<file path="src/rtl/mem_guard_pkg.sv">
// Shared constants and types for the mem_guard data-memory access checker.
// Optional feature macro used across the slice: MEM_GUARD_LOCK_EN.
package mem_guard_pkg;

   localparam int PERM_RD = 0;
   localparam int PERM_WR = 1;
   localparam int PERM_EN = 2;
   localparam int PERM_W  = 3;

   localparam logic [31:0] LEGACY_BASE  = 32'd0;
   localparam logic [31:0] LEGACY_LIMIT = 32'd4;

   typedef enum logic {
      CLEAR    = 1'b0,
      CAPTURED = 1'b1
   } guard_state_t;

   function automatic int idx_width(input int n);
      return (n > 1) ? $clog2(n) : 1;
   endfunction

endpackage

</file>
<file path="src/rtl/mem_guard_if.sv">
// Access, configuration and violation-report signals of mem_guard.
// With MEM_GUARD_LOCK_EN defined the interface also carries the locked flag.
interface mem_guard_if #(
   parameter int ADDR_W = 32,
   parameter int IDX_W  = 2,
   parameter int CNT_W  = 8
);

   logic              memread;
   logic              memwrite;
   logic [ADDR_W-1:0] addr;
   logic              cfg_we;
   logic [IDX_W-1:0]  cfg_idx;
   logic [ADDR_W-1:0] cfg_base;
   logic [ADDR_W-1:0] cfg_limit;
   logic [2:0]        cfg_perm;
   logic              viol_clr;
   logic              rd;
   logic              w;
   logic              viol;
   logic              viol_sticky;
   logic [ADDR_W-1:0] viol_addr;
   logic [CNT_W-1:0]  viol_cnt;
   logic [IDX_W-1:0]  hit_idx;
`ifdef MEM_GUARD_LOCK_EN
   logic              locked;

   modport master (
      output memread, memwrite, addr, cfg_we, cfg_idx, cfg_base, cfg_limit,
             cfg_perm, viol_clr,
      input  rd, w, viol, viol_sticky, viol_addr, viol_cnt, hit_idx, locked
   );

   modport slave (
      input  memread, memwrite, addr, cfg_we, cfg_idx, cfg_base, cfg_limit,
             cfg_perm, viol_clr,
      output rd, w, viol, viol_sticky, viol_addr, viol_cnt, hit_idx, locked
   );
`else
   modport master (
      output memread, memwrite, addr, cfg_we, cfg_idx, cfg_base, cfg_limit,
             cfg_perm, viol_clr,
      input  rd, w, viol, viol_sticky, viol_addr, viol_cnt, hit_idx
   );

   modport slave (
      input  memread, memwrite, addr, cfg_we, cfg_idx, cfg_base, cfg_limit,
             cfg_perm, viol_clr,
      output rd, w, viol, viol_sticky, viol_addr, viol_cnt, hit_idx
   );
`endif

endinterface

</file>
<file path="src/rtl/mem_guard_region.sv">
// One programmable address region: registered bounds and permissions with a
// combinational inclusive-range hit and per-direction permission flags.
module mem_guard_region
   import mem_guard_pkg::*;
#(
   parameter int ADDR_W    = 32,
   parameter bit IS_LEGACY = 1'b0
) (
   input  logic              clk,
   input  logic              rst,
   input  logic              cfg_wr,
   input  logic [ADDR_W-1:0] cfg_base,
   input  logic [ADDR_W-1:0] cfg_limit,
   input  logic [2:0]        cfg_perm,
   input  logic [ADDR_W-1:0] addr,
   output logic              hit,
   output logic              rd_ok,
   output logic              wr_ok
);

   logic [ADDR_W-1:0] base_p1;
   logic [ADDR_W-1:0] limit_p1;
   logic [2:0]        perm_p1;

   // Region 0 comes out of reset as the legacy fixed window so that
   // unconfigured systems behave exactly as before.
   always_ff @(posedge clk) begin
      if (rst) begin
         base_p1  <= IS_LEGACY ? ADDR_W'(LEGACY_BASE)  : '0;
         limit_p1 <= IS_LEGACY ? ADDR_W'(LEGACY_LIMIT) : '0;
         perm_p1  <= IS_LEGACY ? 3'b111 : 3'b000;
      end else if (cfg_wr) begin
         base_p1  <= cfg_base;
         limit_p1 <= cfg_limit;
         perm_p1  <= cfg_perm;
      end
   end

   // An inverted range (base > limit) fails one of the two compares.
   assign hit   = perm_p1[PERM_EN] && (base_p1 <= addr) && (addr <= limit_p1);
   assign rd_ok = perm_p1[PERM_RD];
   assign wr_ok = perm_p1[PERM_WR];

endmodule

</file>
<file path="src/rtl/mem_guard.sv">
// Top of the data-memory access checker: NUM_REGIONS regions, lowest index
// wins, registered grants, first-violation capture. Optional: MEM_GUARD_LOCK_EN.
module mem_guard
   import mem_guard_pkg::*;
#(
   parameter int NUM_REGIONS = 4,
   parameter int ADDR_W      = 32,
   parameter int CNT_W       = 8
) (
   input logic        clk,
   input logic        rst,
   mem_guard_if.slave bus
);

   localparam int IDX_W = idx_width(NUM_REGIONS);

   logic [NUM_REGIONS-1:0] hit;
   logic [NUM_REGIONS-1:0] rd_ok;
   logic [NUM_REGIONS-1:0] wr_ok;
   logic                   cfg_ok;

   logic                   win_found;
   logic [IDX_W-1:0]       win_idx;
   logic                   win_rd;
   logic                   win_wr;

   logic                   dec_rd;
   logic                   dec_wr;
   logic                   dec_viol;
   logic [IDX_W-1:0]       dec_hit;

   logic                   rd_p1;
   logic                   wr_p1;
   logic                   viol_p1;
   logic [IDX_W-1:0]       hit_p1;
   logic [ADDR_W-1:0]      viol_addr_p1;
   logic [CNT_W-1:0]       viol_cnt_p1;

   guard_state_t           state_p1;
   guard_state_t           state_d;
   logic [ADDR_W-1:0]      viol_addr_d;
   logic [CNT_W-1:0]       viol_cnt_d;

   function automatic logic [CNT_W-1:0] sat_inc(input logic [CNT_W-1:0] c);
      return (c == {CNT_W{1'b1}}) ? c : c + 1'b1;
   endfunction

`ifdef MEM_GUARD_LOCK_EN
   logic locked_p1;

   assign cfg_ok = bus.cfg_we && !locked_p1;

   // Writing the top region with its enable bit set freezes the whole table.
   always_ff @(posedge clk) begin
      if (rst) begin
         locked_p1 <= 1'b0;
      end else if (cfg_ok && (bus.cfg_idx == IDX_W'(NUM_REGIONS - 1))
                   && bus.cfg_perm[PERM_EN]) begin
         locked_p1 <= 1'b1;
      end
   end

   assign bus.locked = locked_p1;
`else
   assign cfg_ok = bus.cfg_we;
`endif

   for (genvar g = 0; g < NUM_REGIONS; g++) begin : g_region
      mem_guard_region #(
         .ADDR_W    (ADDR_W),
         .IS_LEGACY (g == 0)
      ) u_region (
         .clk       (clk),
         .rst       (rst),
         .cfg_wr    (cfg_ok && (bus.cfg_idx == IDX_W'(g))),
         .cfg_base  (bus.cfg_base),
         .cfg_limit (bus.cfg_limit),
         .cfg_perm  (bus.cfg_perm),
         .addr      (bus.addr),
         .hit       (hit[g]),
         .rd_ok     (rd_ok[g]),
         .wr_ok     (wr_ok[g])
      );
   end

   // Descending scan so the lowest matching index is the one left standing.
   always_comb begin
      win_found = 1'b0;
      win_idx   = '0;
      win_rd    = 1'b0;
      win_wr    = 1'b0;
      for (int i = NUM_REGIONS - 1; i >= 0; i--) begin
         if (hit[i]) begin
            win_found = 1'b1;
            win_idx   = IDX_W'(i);
            win_rd    = rd_ok[i];
            win_wr    = wr_ok[i];
         end
      end
   end

   always_comb begin
      dec_rd   = 1'b0;
      dec_wr   = 1'b0;
      dec_viol = 1'b0;
      dec_hit  = hit_p1;
      if (bus.memread && bus.memwrite) begin
         dec_viol = 1'b1;
         dec_hit  = '0;
      end else if (bus.memread || bus.memwrite) begin
         if (!win_found) begin
            dec_viol = 1'b1;
         end else begin
            dec_hit = win_idx;
            if (bus.memread) begin
               dec_rd   = win_rd;
               dec_viol = !win_rd;
            end else begin
               dec_wr   = win_wr;
               dec_viol = !win_wr;
            end
         end
      end
   end

   // Clear is applied first so a same-cycle violation is captured afresh.
   always_comb begin
      state_d     = bus.viol_clr ? CLEAR : state_p1;
      viol_addr_d = viol_addr_p1;
      viol_cnt_d  = bus.viol_clr ? '0 : viol_cnt_p1;
      if (dec_viol) begin
         if (state_d == CLEAR) begin
            state_d     = CAPTURED;
            viol_addr_d = bus.addr;
         end
         viol_cnt_d = sat_inc(viol_cnt_d);
      end
   end

   // Decision stage boundary: everything below is visible one cycle later.
   always_ff @(posedge clk) begin
      if (rst) begin
         rd_p1        <= 1'b0;
         wr_p1        <= 1'b0;
         viol_p1      <= 1'b0;
         hit_p1       <= '0;
         state_p1     <= CLEAR;
         viol_addr_p1 <= '0;
         viol_cnt_p1  <= '0;
      end else begin
         rd_p1        <= dec_rd;
         wr_p1        <= dec_wr;
         viol_p1      <= dec_viol;
         hit_p1       <= dec_hit;
         state_p1     <= state_d;
         viol_addr_p1 <= viol_addr_d;
         viol_cnt_p1  <= viol_cnt_d;
      end
   end

   assign bus.rd          = rd_p1;
   assign bus.w           = wr_p1;
   assign bus.viol        = viol_p1;
   assign bus.hit_idx     = hit_p1;
   assign bus.viol_sticky = (state_p1 == CAPTURED);
   assign bus.viol_addr   = viol_addr_p1;
   assign bus.viol_cnt    = viol_cnt_p1;

endmodule

</file>
<file path="src/flat_wrapper.sv">
// flat-port wrapper written by rule: the top's interface ports become plain ports
module mem_guard_flat import mem_guard_pkg::*;
#(
   parameter int NUM_REGIONS = 4,
   parameter int ADDR_W      = 32,
   parameter int CNT_W       = 8
)
  (clk, rst, bus_memread, bus_memwrite, bus_addr, bus_cfg_we, bus_cfg_idx, bus_cfg_base, bus_cfg_limit, bus_cfg_perm, bus_viol_clr, bus_rd, bus_w, bus_viol, bus_viol_sticky, bus_viol_addr, bus_viol_cnt, bus_hit_idx);
  mem_guard_if #(.ADDR_W(ADDR_W), .IDX_W((2)), .CNT_W(CNT_W)) bus_i ();
  input logic clk;
  input logic rst;
  input wire logic [$bits(bus_i.memread)-1:0] bus_memread;
  input wire logic [$bits(bus_i.memwrite)-1:0] bus_memwrite;
  input wire logic [$bits(bus_i.addr)-1:0] bus_addr;
  input wire logic [$bits(bus_i.cfg_we)-1:0] bus_cfg_we;
  input wire logic [$bits(bus_i.cfg_idx)-1:0] bus_cfg_idx;
  input wire logic [$bits(bus_i.cfg_base)-1:0] bus_cfg_base;
  input wire logic [$bits(bus_i.cfg_limit)-1:0] bus_cfg_limit;
  input wire logic [$bits(bus_i.cfg_perm)-1:0] bus_cfg_perm;
  input wire logic [$bits(bus_i.viol_clr)-1:0] bus_viol_clr;
  output wire logic [$bits(bus_i.rd)-1:0] bus_rd;
  output wire logic [$bits(bus_i.w)-1:0] bus_w;
  output wire logic [$bits(bus_i.viol)-1:0] bus_viol;
  output wire logic [$bits(bus_i.viol_sticky)-1:0] bus_viol_sticky;
  output wire logic [$bits(bus_i.viol_addr)-1:0] bus_viol_addr;
  output wire logic [$bits(bus_i.viol_cnt)-1:0] bus_viol_cnt;
  output wire logic [$bits(bus_i.hit_idx)-1:0] bus_hit_idx;
  assign bus_i.memread = bus_memread;
  assign bus_i.memwrite = bus_memwrite;
  assign bus_i.addr = bus_addr;
  assign bus_i.cfg_we = bus_cfg_we;
  assign bus_i.cfg_idx = bus_cfg_idx;
  assign bus_i.cfg_base = bus_cfg_base;
  assign bus_i.cfg_limit = bus_cfg_limit;
  assign bus_i.cfg_perm = bus_cfg_perm;
  assign bus_i.viol_clr = bus_viol_clr;
  assign bus_rd = bus_i.rd;
  assign bus_w = bus_i.w;
  assign bus_viol = bus_i.viol;
  assign bus_viol_sticky = bus_i.viol_sticky;
  assign bus_viol_addr = bus_i.viol_addr;
  assign bus_viol_cnt = bus_i.viol_cnt;
  assign bus_hit_idx = bus_i.hit_idx;
  mem_guard #(.NUM_REGIONS(NUM_REGIONS), .ADDR_W(ADDR_W), .CNT_W(CNT_W)) u_core (.clk(clk), .rst(rst), .bus(bus_i));
endmodule
</file>
<file path="config.mk">
export PLATFORM = ihp-sg13g2
export DESIGN_NAME = mem_guard_flat
export DESIGN_NICKNAME = d
export VERILOG_FILES = /design/src/rtl/mem_guard_pkg.sv /design/src/rtl/mem_guard_if.sv /design/src/rtl/mem_guard_region.sv /design/src/rtl/mem_guard.sv /design/src/flat_wrapper.sv
export SDC_FILE = /design/constraint.sdc
export NUM_CORES = 1
export LEC_CHECK = 0
export BUFFER_PORTS_ARGS = -buffer_cell sg13g2_buf_2
export CORE_ASPECT_RATIO = 1.5
export CORE_MARGIN = 24
export CORE_UTILIZATION = 61
export DETAILED_ROUTE_END_ITERATION = 8
export GPL_TIMING_DRIVEN = 0
export PLACE_DENSITY = 0.83
export SYNTH_ARGS = -nofsm -noshare
export SYNTH_HDL_FRONTEND = slang
export SYNTH_HIERARCHICAL = 1
export SYNTH_SLANG_ARGS = --single-unit
</file>
<file path="constraint.sdc">
create_clock -name clk -period 2.5 [get_ports clk]
set_input_delay 0.25 -clock clk [delete_from_list [all_inputs] [get_ports clk]]
set_output_delay 0.25 -clock clk [all_outputs]
set_load 0.01 [all_outputs]
</file>
==> impl_summary.txt, run 1 <==
----------------------------------------------------
[Synth]
  Yosys synthesis warning count ... 8
  Mapped Cells ... ~2500
  Cell variety after synth ... 36
  Register bit total from synthesis ... 314
  Seq/Total Area, Yosys ... ~43%
  Mean Syn Cell Area ... between 10 and 15 µm²
  Top flip-flop cell by instance count after synthesis ... sg13g2_dfrbpq_1
  Post-Syn Area ... about 36000 µm²

[Clock tree]
  Number of buffers inserted by hold repair at cts ... 0
  H-tree depth reported by CTS ... 3
  CTS tree ... done
  Buffer levels on the longest clock path ... 3
  Clock transition at path regs ... approximately 0.020 ns
  Clock buffer count from CTS ... just under 50
  Sink count of the clock tree ... 314
  Root buf cell ... sg13g2_buf_16
  Clock insertion delay at the later pin of the skew report ... between 0.2 and 0.3 ns

[Timing]
  Worst slew margin relative to its limit ... between 80% and 90%
  Smallest setup slack after layout ... -0.159 ns
  Achievable frequency ... approximately 380 MHz
  Final number of max-transition violations ... 0
  Period utilisation layout ... 106%
  # setup viols final ... 40
  Pins over their fanout limit ... 0
  Post-Route Skew ... around 0.0095 ns
  Worst Max-Slew Pin Slew ... between 0.4 and 0.5 ns
  Number of hold-slack violations in the final timing report ... 0
  RSZ-0062 raised after global routing ... yes
  Min Clock Period, post-route ... between 2 and 3 ns

[Finish]
  Most frequent standard cell in the layout excluding fill and tap cells ... sg13g2_nand2b_1
  Net count reported at finish ... around 3300
  Syn-to-layout area delta ... 22.9%
  Fraction of layout instances using a drive strength above 1 ... between 10% and 20%
  Final cell count without fillers ... roughly 3200
  Most frequent cells in the layout ... sg13g2_nand2b_1 (412), sg13g2_a21oi_1 (326), sg13g2_nand2_1 (322)

[Power]
  Portion of total power attributed to the clock network ... between 30% and 40%
  Power dissipated by switching net loads ... 2.44 mW
  Power per cell area ... about 300 nW/µm²
  Peak supply drop ... roughly 12000 µV
  Combinational Power Share ... a little over a tenth
  Switching part of the total ... between 10% and 20%
  Share of power burned in registers ... between 50% and 60%
  Leak ... around 1100 nW
  Int Pwr ... approximately 11 mW
  Pwr Total ... 13.0 mW

[Detailed routing]
  Drt total wl ... around 100 mm
  Routed Antenna Nets ... 0
  # DRC ... 0
  Via/cell ratio ... between 6 and 7
  Drt first pass iters ... 4
  Drt initial violations ... between 1500 and 2000
  Vias post-DR ... about 21000
  Final routed wire length divided by cell count ... around 32 µm

[Worst setup path]
  Sort of element at the start of the critical path ... primary input
  Cell chain of the critical path ... buf_2 > buf_1 > xnor2_1 > nand4_1 > nor4_2 > buf_2 > nand4_1 > a21oi_1 > a221oi_1 > buf_8 > nand2_1 > nand3_1 > buf_1 > a21o_1 > buf_2 > a21o_1 > a221oi_1
  CP Data Required Time ... between 2 and 3 ns
  Element type at the critical path end ... register
  Number of buffer and inverter stages on the critical path ... 6
  Worst setup path class ... in2reg
  Delay of the slowest cell on the worst path ... between 0.2 and 0.3 ns
  Crit-path leading delay family ... buffers and inverters
  Critical path's slowest cell ... sg13g2_nand4_1
  Most prevalent standard cell on the critical path ... sg13g2_buf_2
  Largest fanout on the critical path ... 8
  Data arrival time of the critical path ... ~2.8 ns

[Outcome]
  Result of the run ... finished, violations left
  Failing checks ... setup timing

[Global route]
  Number of antenna violations at the first check in global routing ... 1
  GRT Residual Overflow ... 0
  Total routing resource utilization after global routing ... 15.3%
  GRT busiest layer ... Metal2
  GR Metal3 Demand/Resource ... 20.8%
  Pin count of the biggest net entering global routing ... 9
  Global routing usage on Metal2 ... approximately two fifths
  Metal4 capacity usage during global routing ... ~3.2%
  Vias in the first global route ... 19000
  Wire length of the first global-routing pass ... 147 mm

[Floorplanning]
  Ports ... approximately 150
  Initial Util ... between 60% and 70%
  Site Rows ... between 70 and 80
  Core area ... between 50000 and 60000 µm²
  Well tap count ... 0
  Area enclosed by the die boundary ... 84500 µm²
  Floorplan die width ... 246 µm
  Die Height ... between 300 and 400 µm

[Hold path]
  Hold Crit Class ... in2reg

[Place]
  Count of input and output buffers ... 151
  Half-perimeter wire length of the detailed placement result ... about 82 mm
  Routability congestion estimate from global placement ... ~0.55
  Placed Instances ... between 3000 and 4000

[Run]
  Number of violations of the max-capacitance limit ... 0

----------------------------------------------------
==> worst register-to-register path, stage delays in order, from the launching register on <==
cell             delay [ns]
sg13g2_dfrbpq_1        0.20
sg13g2_nor2b_1         0.14
sg13g2_o21ai_1         0.11
sg13g2_nand3b_1        0.12
sg13g2_a22oi_1         0.10
sg13g2_o21ai_1         0.20
sg13g2_a221oi_1        0.29
sg13g2_inv_2           0.12
sg13g2_a221oi_1        0.15
sg13g2_buf_8           0.14
sg13g2_nor2b_2         0.04
sg13g2_a221oi_1        0.19
sg13g2_a21o_1          0.17
sg13g2_a22oi_1         0.09
sg13g2_buf_8           0.12
sg13g2_buf_16          0.08
sg13g2_buf_16          0.08
sg13g2_mux2_1          0.14
==> state kept, by name, summed over array words and instances, names as in the netlist <==
register,cells
u_core/bus.rd,1
u_core/bus.hit_idx,2
u_core/bus.viol_addr,32
u_core/g_region.u_region/base_p1,128
u_core/g_region.u_region/perm_p1,12
u_core/bus.viol,1
u_core/bus.viol_cnt,8
u_core/bus.w,1
u_core/g_region.u_region/limit_p1,128
u_core/bus.viol_sticky,1
==> power groups by stage <==
stage	sequential (mW)	clock [mW]	combinational, mW
final	7.14	4.46	1.40
after CTS	7.13	4.44	1.34
after global placement	7.17	0	1.14
after detailed placement	7.18	0	1.26
after global routing	7.15	4.61	1.50
after floorplan	7.16	0	0.741
==> synthesized netlist by cell type, types with 8 or more instances <==
cell type | number | share of area (%)
sg13g2_nor2_2 | 8 | 0.24
sg13g2_nand2b_1 | 412 | 10
sg13g2_nor4_1 | 38 | 1.2
sg13g2_nor2b_2 | 8 | 0.28
sg13g2_or2_1 | 15 | 0.38
sg13g2_inv_1 | 152 | 2.3
sg13g2_nand4_1 | 42 | 1.3
sg13g2_nor2_1 | 60 | 1.2
sg13g2_nand2_1 | 324 | 6.6
sg13g2_buf_4 | 9 | 0.37
sg13g2_dfrbpq_1 | 314 | 43
sg13g2_mux2_1 | 35 | 1.8
sg13g2_a21o_1 | 8 | 0.28
sg13g2_a221oi_1 | 57 | 2.3
sg13g2_nand3_1 | 24 | 0.61
sg13g2_nor3_1 | 27 | 0.69
sg13g2_nand3b_1 | 22 | 0.78
sg13g2_o21ai_1 | 107 | 2.7
sg13g2_and2_1 | 11 | 0.28
sg13g2_xor2_1 | 72 | 2.9
sg13g2_nor4_2 | 12 | 0.73
sg13g2_a22oi_1 | 34 | 1.0
sg13g2_buf_1 | 100 | 2.0
sg13g2_nor2b_1 | 186 | 4.7
sg13g2_a21oi_1 | 332 | 8.4
sg13g2_xnor2_1 | 40 | 1.6
==> area by class of cell <==
class                      count  area [µm²]
antenna                        1        5.44
buffer                       117        1050
clock buffer                  50        2270
fill                        2551       13500
inverter                     152         831
multi-input combinational   1901       18600
sequential                   314       15400
tie                          314        2280
timing repair buffer         360        3430
==> routing by layer <==
layer,vias up,wire length (µm)
Metal4,16,13500
Metal3,1418,39500
Metal1,9730,-
Metal2,9716,48600
Metal5,-,79
==> stage by stage <==
step / cell area [µm²] / hold WS [ns] / setup WS [ns] / util, % / setup TNS [ns]
after floorplan: 38000 / 0.283 / 0.261 / - / 0
after global placement: 39300 / 0.295 / -0.743 / 68.5 / -29.39
after detailed placement: 40600 / 0.295 / -1.49 / 70.6 / -54.82
after CTS: 43600 / 0.122 / -0.0769 / 75.9 / -1.32
after global routing: 43900 / 0.130 / -0.196 / 76.4 / -6.41
final: 43900 / 0.178 / -0.159 / 76.4 / -5.25
==> what timing repair did <==
item | in CTS | in global routing
setup buffers | 30 | 15
cloned | 0 | 0
resized for setup | 88 | 36
pin swaps | 35 | 37
setup endpoints to repair | 46 | 41
==> kinds of logic (layout without fill, tap and decap cells) <==
| family | after synthesis | after routing | share of synthesized area [%] |
|---|---|---|---|
| flops | 314 | 314 | 43.1 |
| simple gates | 1216 | 1216 | 30.5 |
| mux | 35 | 35 | 1.78 |
| xor+xnor | 112 | 112 | 4.55 |
| other cells | 5 | 315 | 0.102 |
| compound gates | 538 | 538 | 14.8 |
| buf+inv | 269 | 679 | 5.22 |
==> path summary, 6_finish.rpt <==
check,start,end,slack [ns],depth (start not counted)
max,bus_addr[25],u_core/bus.viol_cnt[5]$_SDFF_PP0_,-0.16,17
min,bus_cfg_base[28],u_core/g_region[2].u_region/base_p1[28]$_SDFFE_PP0P_,0.18,3
max reg2reg,u_core/g_region[0].u_region/limit_p1[19]$_SDFFE_PP0P_,u_core/bus.viol_addr[28]$_SDFFE_PP0P_,-0.09,17
min reg2reg,u_core/g_region[0].u_region/base_p1[9]$_SDFFE_PP0P_,u_core/g_region[0].u_region/base_p1[9]$_SDFFE_PP0P_,0.31,2
Power figures use the tool's default switching activity.
==> inputs of run 2 (changes only) <==
Settings changed: CORE_UTILIZATION 61 to 62, CTS_BUF_LIST from default to sg13g2_buf_2, PLACE_DENSITY 0.83 to 0.84, SKIP_LAST_GASP from default to 1.
==> run 2 against run 1 <==
  * First-iteration DRC count rose by 6.7%
  * Die area shrank 1.3%
  * The run ends with fanout limit, setup timing unresolved
  * Clock-buffer cell count up 47
  * Sequential cell count is the same
  * Core utilization is 0.072 points higher
  * Non-clock buffer count is 83 higher
  * Sequential share of layout area rose by 0.22 points
  * Final area decreased by 0.64%
  * Largest cell class unchanged
  * Setup slack worse by 0.053 ns
  * Cell count is 5.0% higher
  * Maximum frequency fell by 1.9%
  * Highest routed layer unchanged
==> impl_summary.txt, run 2 (synthesis results as in run 1) <==
----------------------------------------------------
[Power]
  Power dissipated by switching net loads ... 2.19 mW (was 2.44 mW)
  Peak supply drop ... 5120 µV (was 12500 µV)
  Power per cell area ... 243 nW/µm² (was 296 nW/µm²)
  Switching part of the total ... 20.7% (was 18.8%)
  Leak ... 1060 nW (was 1100 nW)
  Portion of total power attributed to the clock network ... 19.8% (was 34.3%)
  Share of power burned in registers ... 66.6% (was 54.9%)
  Combinational Power Share ... 13.5% (was 10.8%)
  Int Pwr ... 8.42 mW (was 10.6 mW)

[Detailed routing]
  Via/cell ratio ... 6.34 (was 6.51)
  Final routed wire length divided by cell count ... 30.1 µm (was 31.7 µm)
  Drt first pass iters ... 5 (was 4)
  Drt initial violations ... 1983 (was 1858)
  # DRC ... 0 (unchanged)
  Drt total wl ... 102 mm (about the same)
  Vias post-DR ... 21400 (was 20900)
  Routed Antenna Nets ... 0 (unchanged)

[Floorplanning]
  Floorplan die width ... 244 µm (was 246 µm)
  Site Rows ... 77 (unchanged)
  Area enclosed by the die boundary ... 83400 µm² (was 84500 µm²)
  Core area ... 57000 µm² (was 57400 µm²)
  Ports ... 153 (unchanged)
  Initial Util ... 62.6% (was 62.2%)
  Die Height ... 342 µm (was 344 µm)
  Well tap count ... 0 (unchanged)

[Worst setup path]
  Reg2Reg Depth ... 16 (was 17)
  Most prevalent standard cell on the critical path ... sg13g2_a221oi_1 (was sg13g2_buf_2)
  Total stage count of the critical path ... 21 (was 17)
  Worst setup path class ... in2reg (unchanged)
  Sort of element at the start of the critical path ... primary input (unchanged)
  Data arrival time of the critical path ... 3.13 ns (was 2.79 ns)
  Critical path's slowest cell ... sg13g2_buf_1 (was sg13g2_nand4_1)
  Element type at the critical path end ... register (unchanged)
  Delay of the slowest cell on the worst path ... 0.22 ns (was 0.28 ns)
  Crit-path leading delay family ... compound AO/OA/AOI/OAI gates (was buffers and inverters)
  CP Data Required Time ... 2.91 ns (was 2.63 ns)
  Largest fanout on the critical path ... 8 (unchanged)
  Cell chain of the critical path ... buf_2 > buf_1 > buf_1 > nor2b_2 > o21ai_1 > a221oi_1 > o21ai_1 > a221oi_1 > nand2b_1 > nand4_1 > a221oi_1 > buf_8 > buf_8 > nor2b_2 > a221oi_1 > a21o_1 > a22oi_1 > buf_8 > buf_16 > buf_16 > mux2_1 (was buf_2 > buf_1 > xnor2_1 > nand4_1 > nor4_2 > buf_2 > nand4_1 > a21oi_1 > a221oi_1 > buf_8 > nand2_1 > nand3_1 > buf_1 > a21o_1 > buf_2 > a21o_1 > a221oi_1)
  Number of buffer and inverter stages on the critical path ... 8 (was 6)

[Timing]
  Pins over their fanout limit ... 1 (was 0)
  Period utilisation layout ... 108% (was 106%)
  Number of hold-slack violations in the final timing report ... 0 (unchanged)
  Smallest setup slack after layout ... -0.212 ns (was -0.159 ns)
  Achievable frequency ... 369 MHz (was 376 MHz)
  Worst Max-Slew Pin Slew ... 0.459 ns (was 0.404 ns)
  Post-Route Skew ... 0.0401 ns (was 0.00954 ns)
  RSZ-0062 raised after global routing ... yes (unchanged)
  Final number of max-transition violations ... 0 (unchanged)
  Worst slew margin relative to its limit ... 81.7% (was 83.9%)
  Hold slack final ... 0.0556 ns (was 0.178 ns)
  # setup viols final ... 41 (was 40)
  Min Clock Period, post-route ... 2.71 ns (was 2.66 ns)

[Place]
  Placed Instances ... 3123 (was 3120)
  Count of input and output buffers ... 151 (unchanged)
  Post-Place Setup Slack ... -1.51 ns (was -1.49 ns)
  Routability congestion estimate from global placement ... 0.553 (was 0.551)
  Half-perimeter wire length of the detailed placement result ... 80.4 mm (was 81.9 mm)

[Clock tree]
  Buffer levels on the longest clock path ... 3 (unchanged)
  Sink count of the clock tree ... 314 (unchanged)
  Clock insertion delay at the later pin of the skew report ... 0.56 ns (was 0.27 ns)
  Clock buffer count from CTS ... 87 (was 49)
  CTS tree ... done (unchanged)
  H-tree depth reported by CTS ... 4 (was 3)
  Clock transition at path regs ... 0.06 ns (was 0.02 ns)
  Root buf cell ... sg13g2_buf_2 (was sg13g2_buf_16)

[Global route]
  Number of antenna violations at the first check in global routing ... 1 (unchanged)
  Vias in the first global route ... 19500 (was 19000)
  Pin count of the biggest net entering global routing ... 17 (was 9)
  Wire length of the first global-routing pass ... 147 mm (about the same)
  GRT Residual Overflow ... 0 (unchanged)
  Total routing resource utilization after global routing ... 15.6% (was 15.3%)

[Finish]
  Syn-to-layout area delta ... 22.1% (was 22.9%)
  Net count reported at finish ... 3437 (was 3316)
  Most frequent cells in the layout ... sg13g2_nand2b_1 (412), sg13g2_a21oi_1 (325), sg13g2_nand2_1 (322) (was sg13g2_nand2b_1 (412), sg13g2_a21oi_1 (326), sg13g2_nand2_1 (322))
  Count of antenna diodes in the layout ... 0 (was 1)
  Final cell count without fillers ... 3368 (was 3209)
  End-of-flow core utilization ... 76.5% (was 76.4%)
  Fraction of layout instances using a drive strength above 1 ... 10.5% (was 11.1%)
  Most frequent standard cell in the layout excluding fill and tap cells ... sg13g2_nand2b_1 (unchanged)

[Run]
  Number of violations of the max-capacitance limit ... 0 (unchanged)

[Hold path]
  Hold depth ... 3 (unchanged)
  Hold Crit Class ... in2reg (unchanged)

[Outcome]
  Result of the run ... finished, violations left (unchanged)
  Failing checks ... fanout limit, setup timing (was setup timing)

----------------------------------------------------
-- run 2: power by group through the flow --
stage | clock network, mW | registers, mW | logic (mW)
after floorplan | 0 | 7.16 | 0.741
after global placement | 0 | 7.17 | 1.13
after detailed placement | 0 | 7.18 | 1.25
after CTS | 2.05 | 7.07 | 1.38
after global routing | 2.27 | 7.07 | 1.54
final | 2.10 | 7.07 | 1.44
-- run 2: metrics by stage --
stage,TNS (ns),area (µm²),power (mW)
detailed placement,-58.12,40600,8.44
global route,-9.00,43600,10.9
CTS,-5.77,43300,10.5
finish,-6.91,43600,10.6
floorplan,0,38000,7.90
global placement,-36.33,39300,8.31
-- run 2: layer usage --
metal	GRT usage, %	share of wire (%)	wire length (µm)
Metal4	3.09	13	13500
Metal5	0.105	0.42	423
Metal3	21.2	38	38300
Metal2	40.1	49	49300
-- run 2: worst reg2reg max path: cells and delay by family (launching register included) --
kind                      cells  stage delay [ns]
muxes                         1             0.13
buffers and inverters         6             0.63
DFF                           1             0.21
AOI/OAI and AO/OA             5             0.78
xor gates and xnor gates      1             0.09
and+or+nand+nor               3             0.72
-- run 2: cell type report --
type	count	area, µm²
Multi-Input combinational cell	1901	18500
Fill cell	2553	13400
Clock inverter	30	167
Timing Repair Buffer	443	4470
Buffer	117	1050
Inverter	152	829
Tie cell	314	2280
Clock buffer	97	880
Sequential cell	314	15400
-- run 2: what timing repair did --
action / CTS / global route
hold buffers: 74 / 5
setup buffers: 24 / 18
setup endpoints to repair: 46 / 44
resized for setup: 22 / 22
gates cloned: 0 / 0
hold endpoints to repair: 276 / 5
pin swaps: 16 / 32
-- run 2: worst paths after layout --
kind | startpoint | to | slack [ns]
max reg2reg | u_core/g_region[0].u_region/limit_p1[31]$_SDFFE_PP0P_ | u_core/bus.viol_addr[28]$_SDFFE_PP0P_ | -0.19
max | bus_addr[17] | u_core/bus.viol_addr[28]$_SDFFE_PP0P_ | -0.21
min | bus_addr[16] | u_core/bus.viol_addr[16]$_SDFFE_PP0P_ | 0.06
min reg2reg | u_core/g_region[1].u_region/perm_p1[1]$_SDFFE_PP0P_ | u_core/g_region[1].u_region/perm_p1[1]$_SDFFE_PP0P_ | 0.31
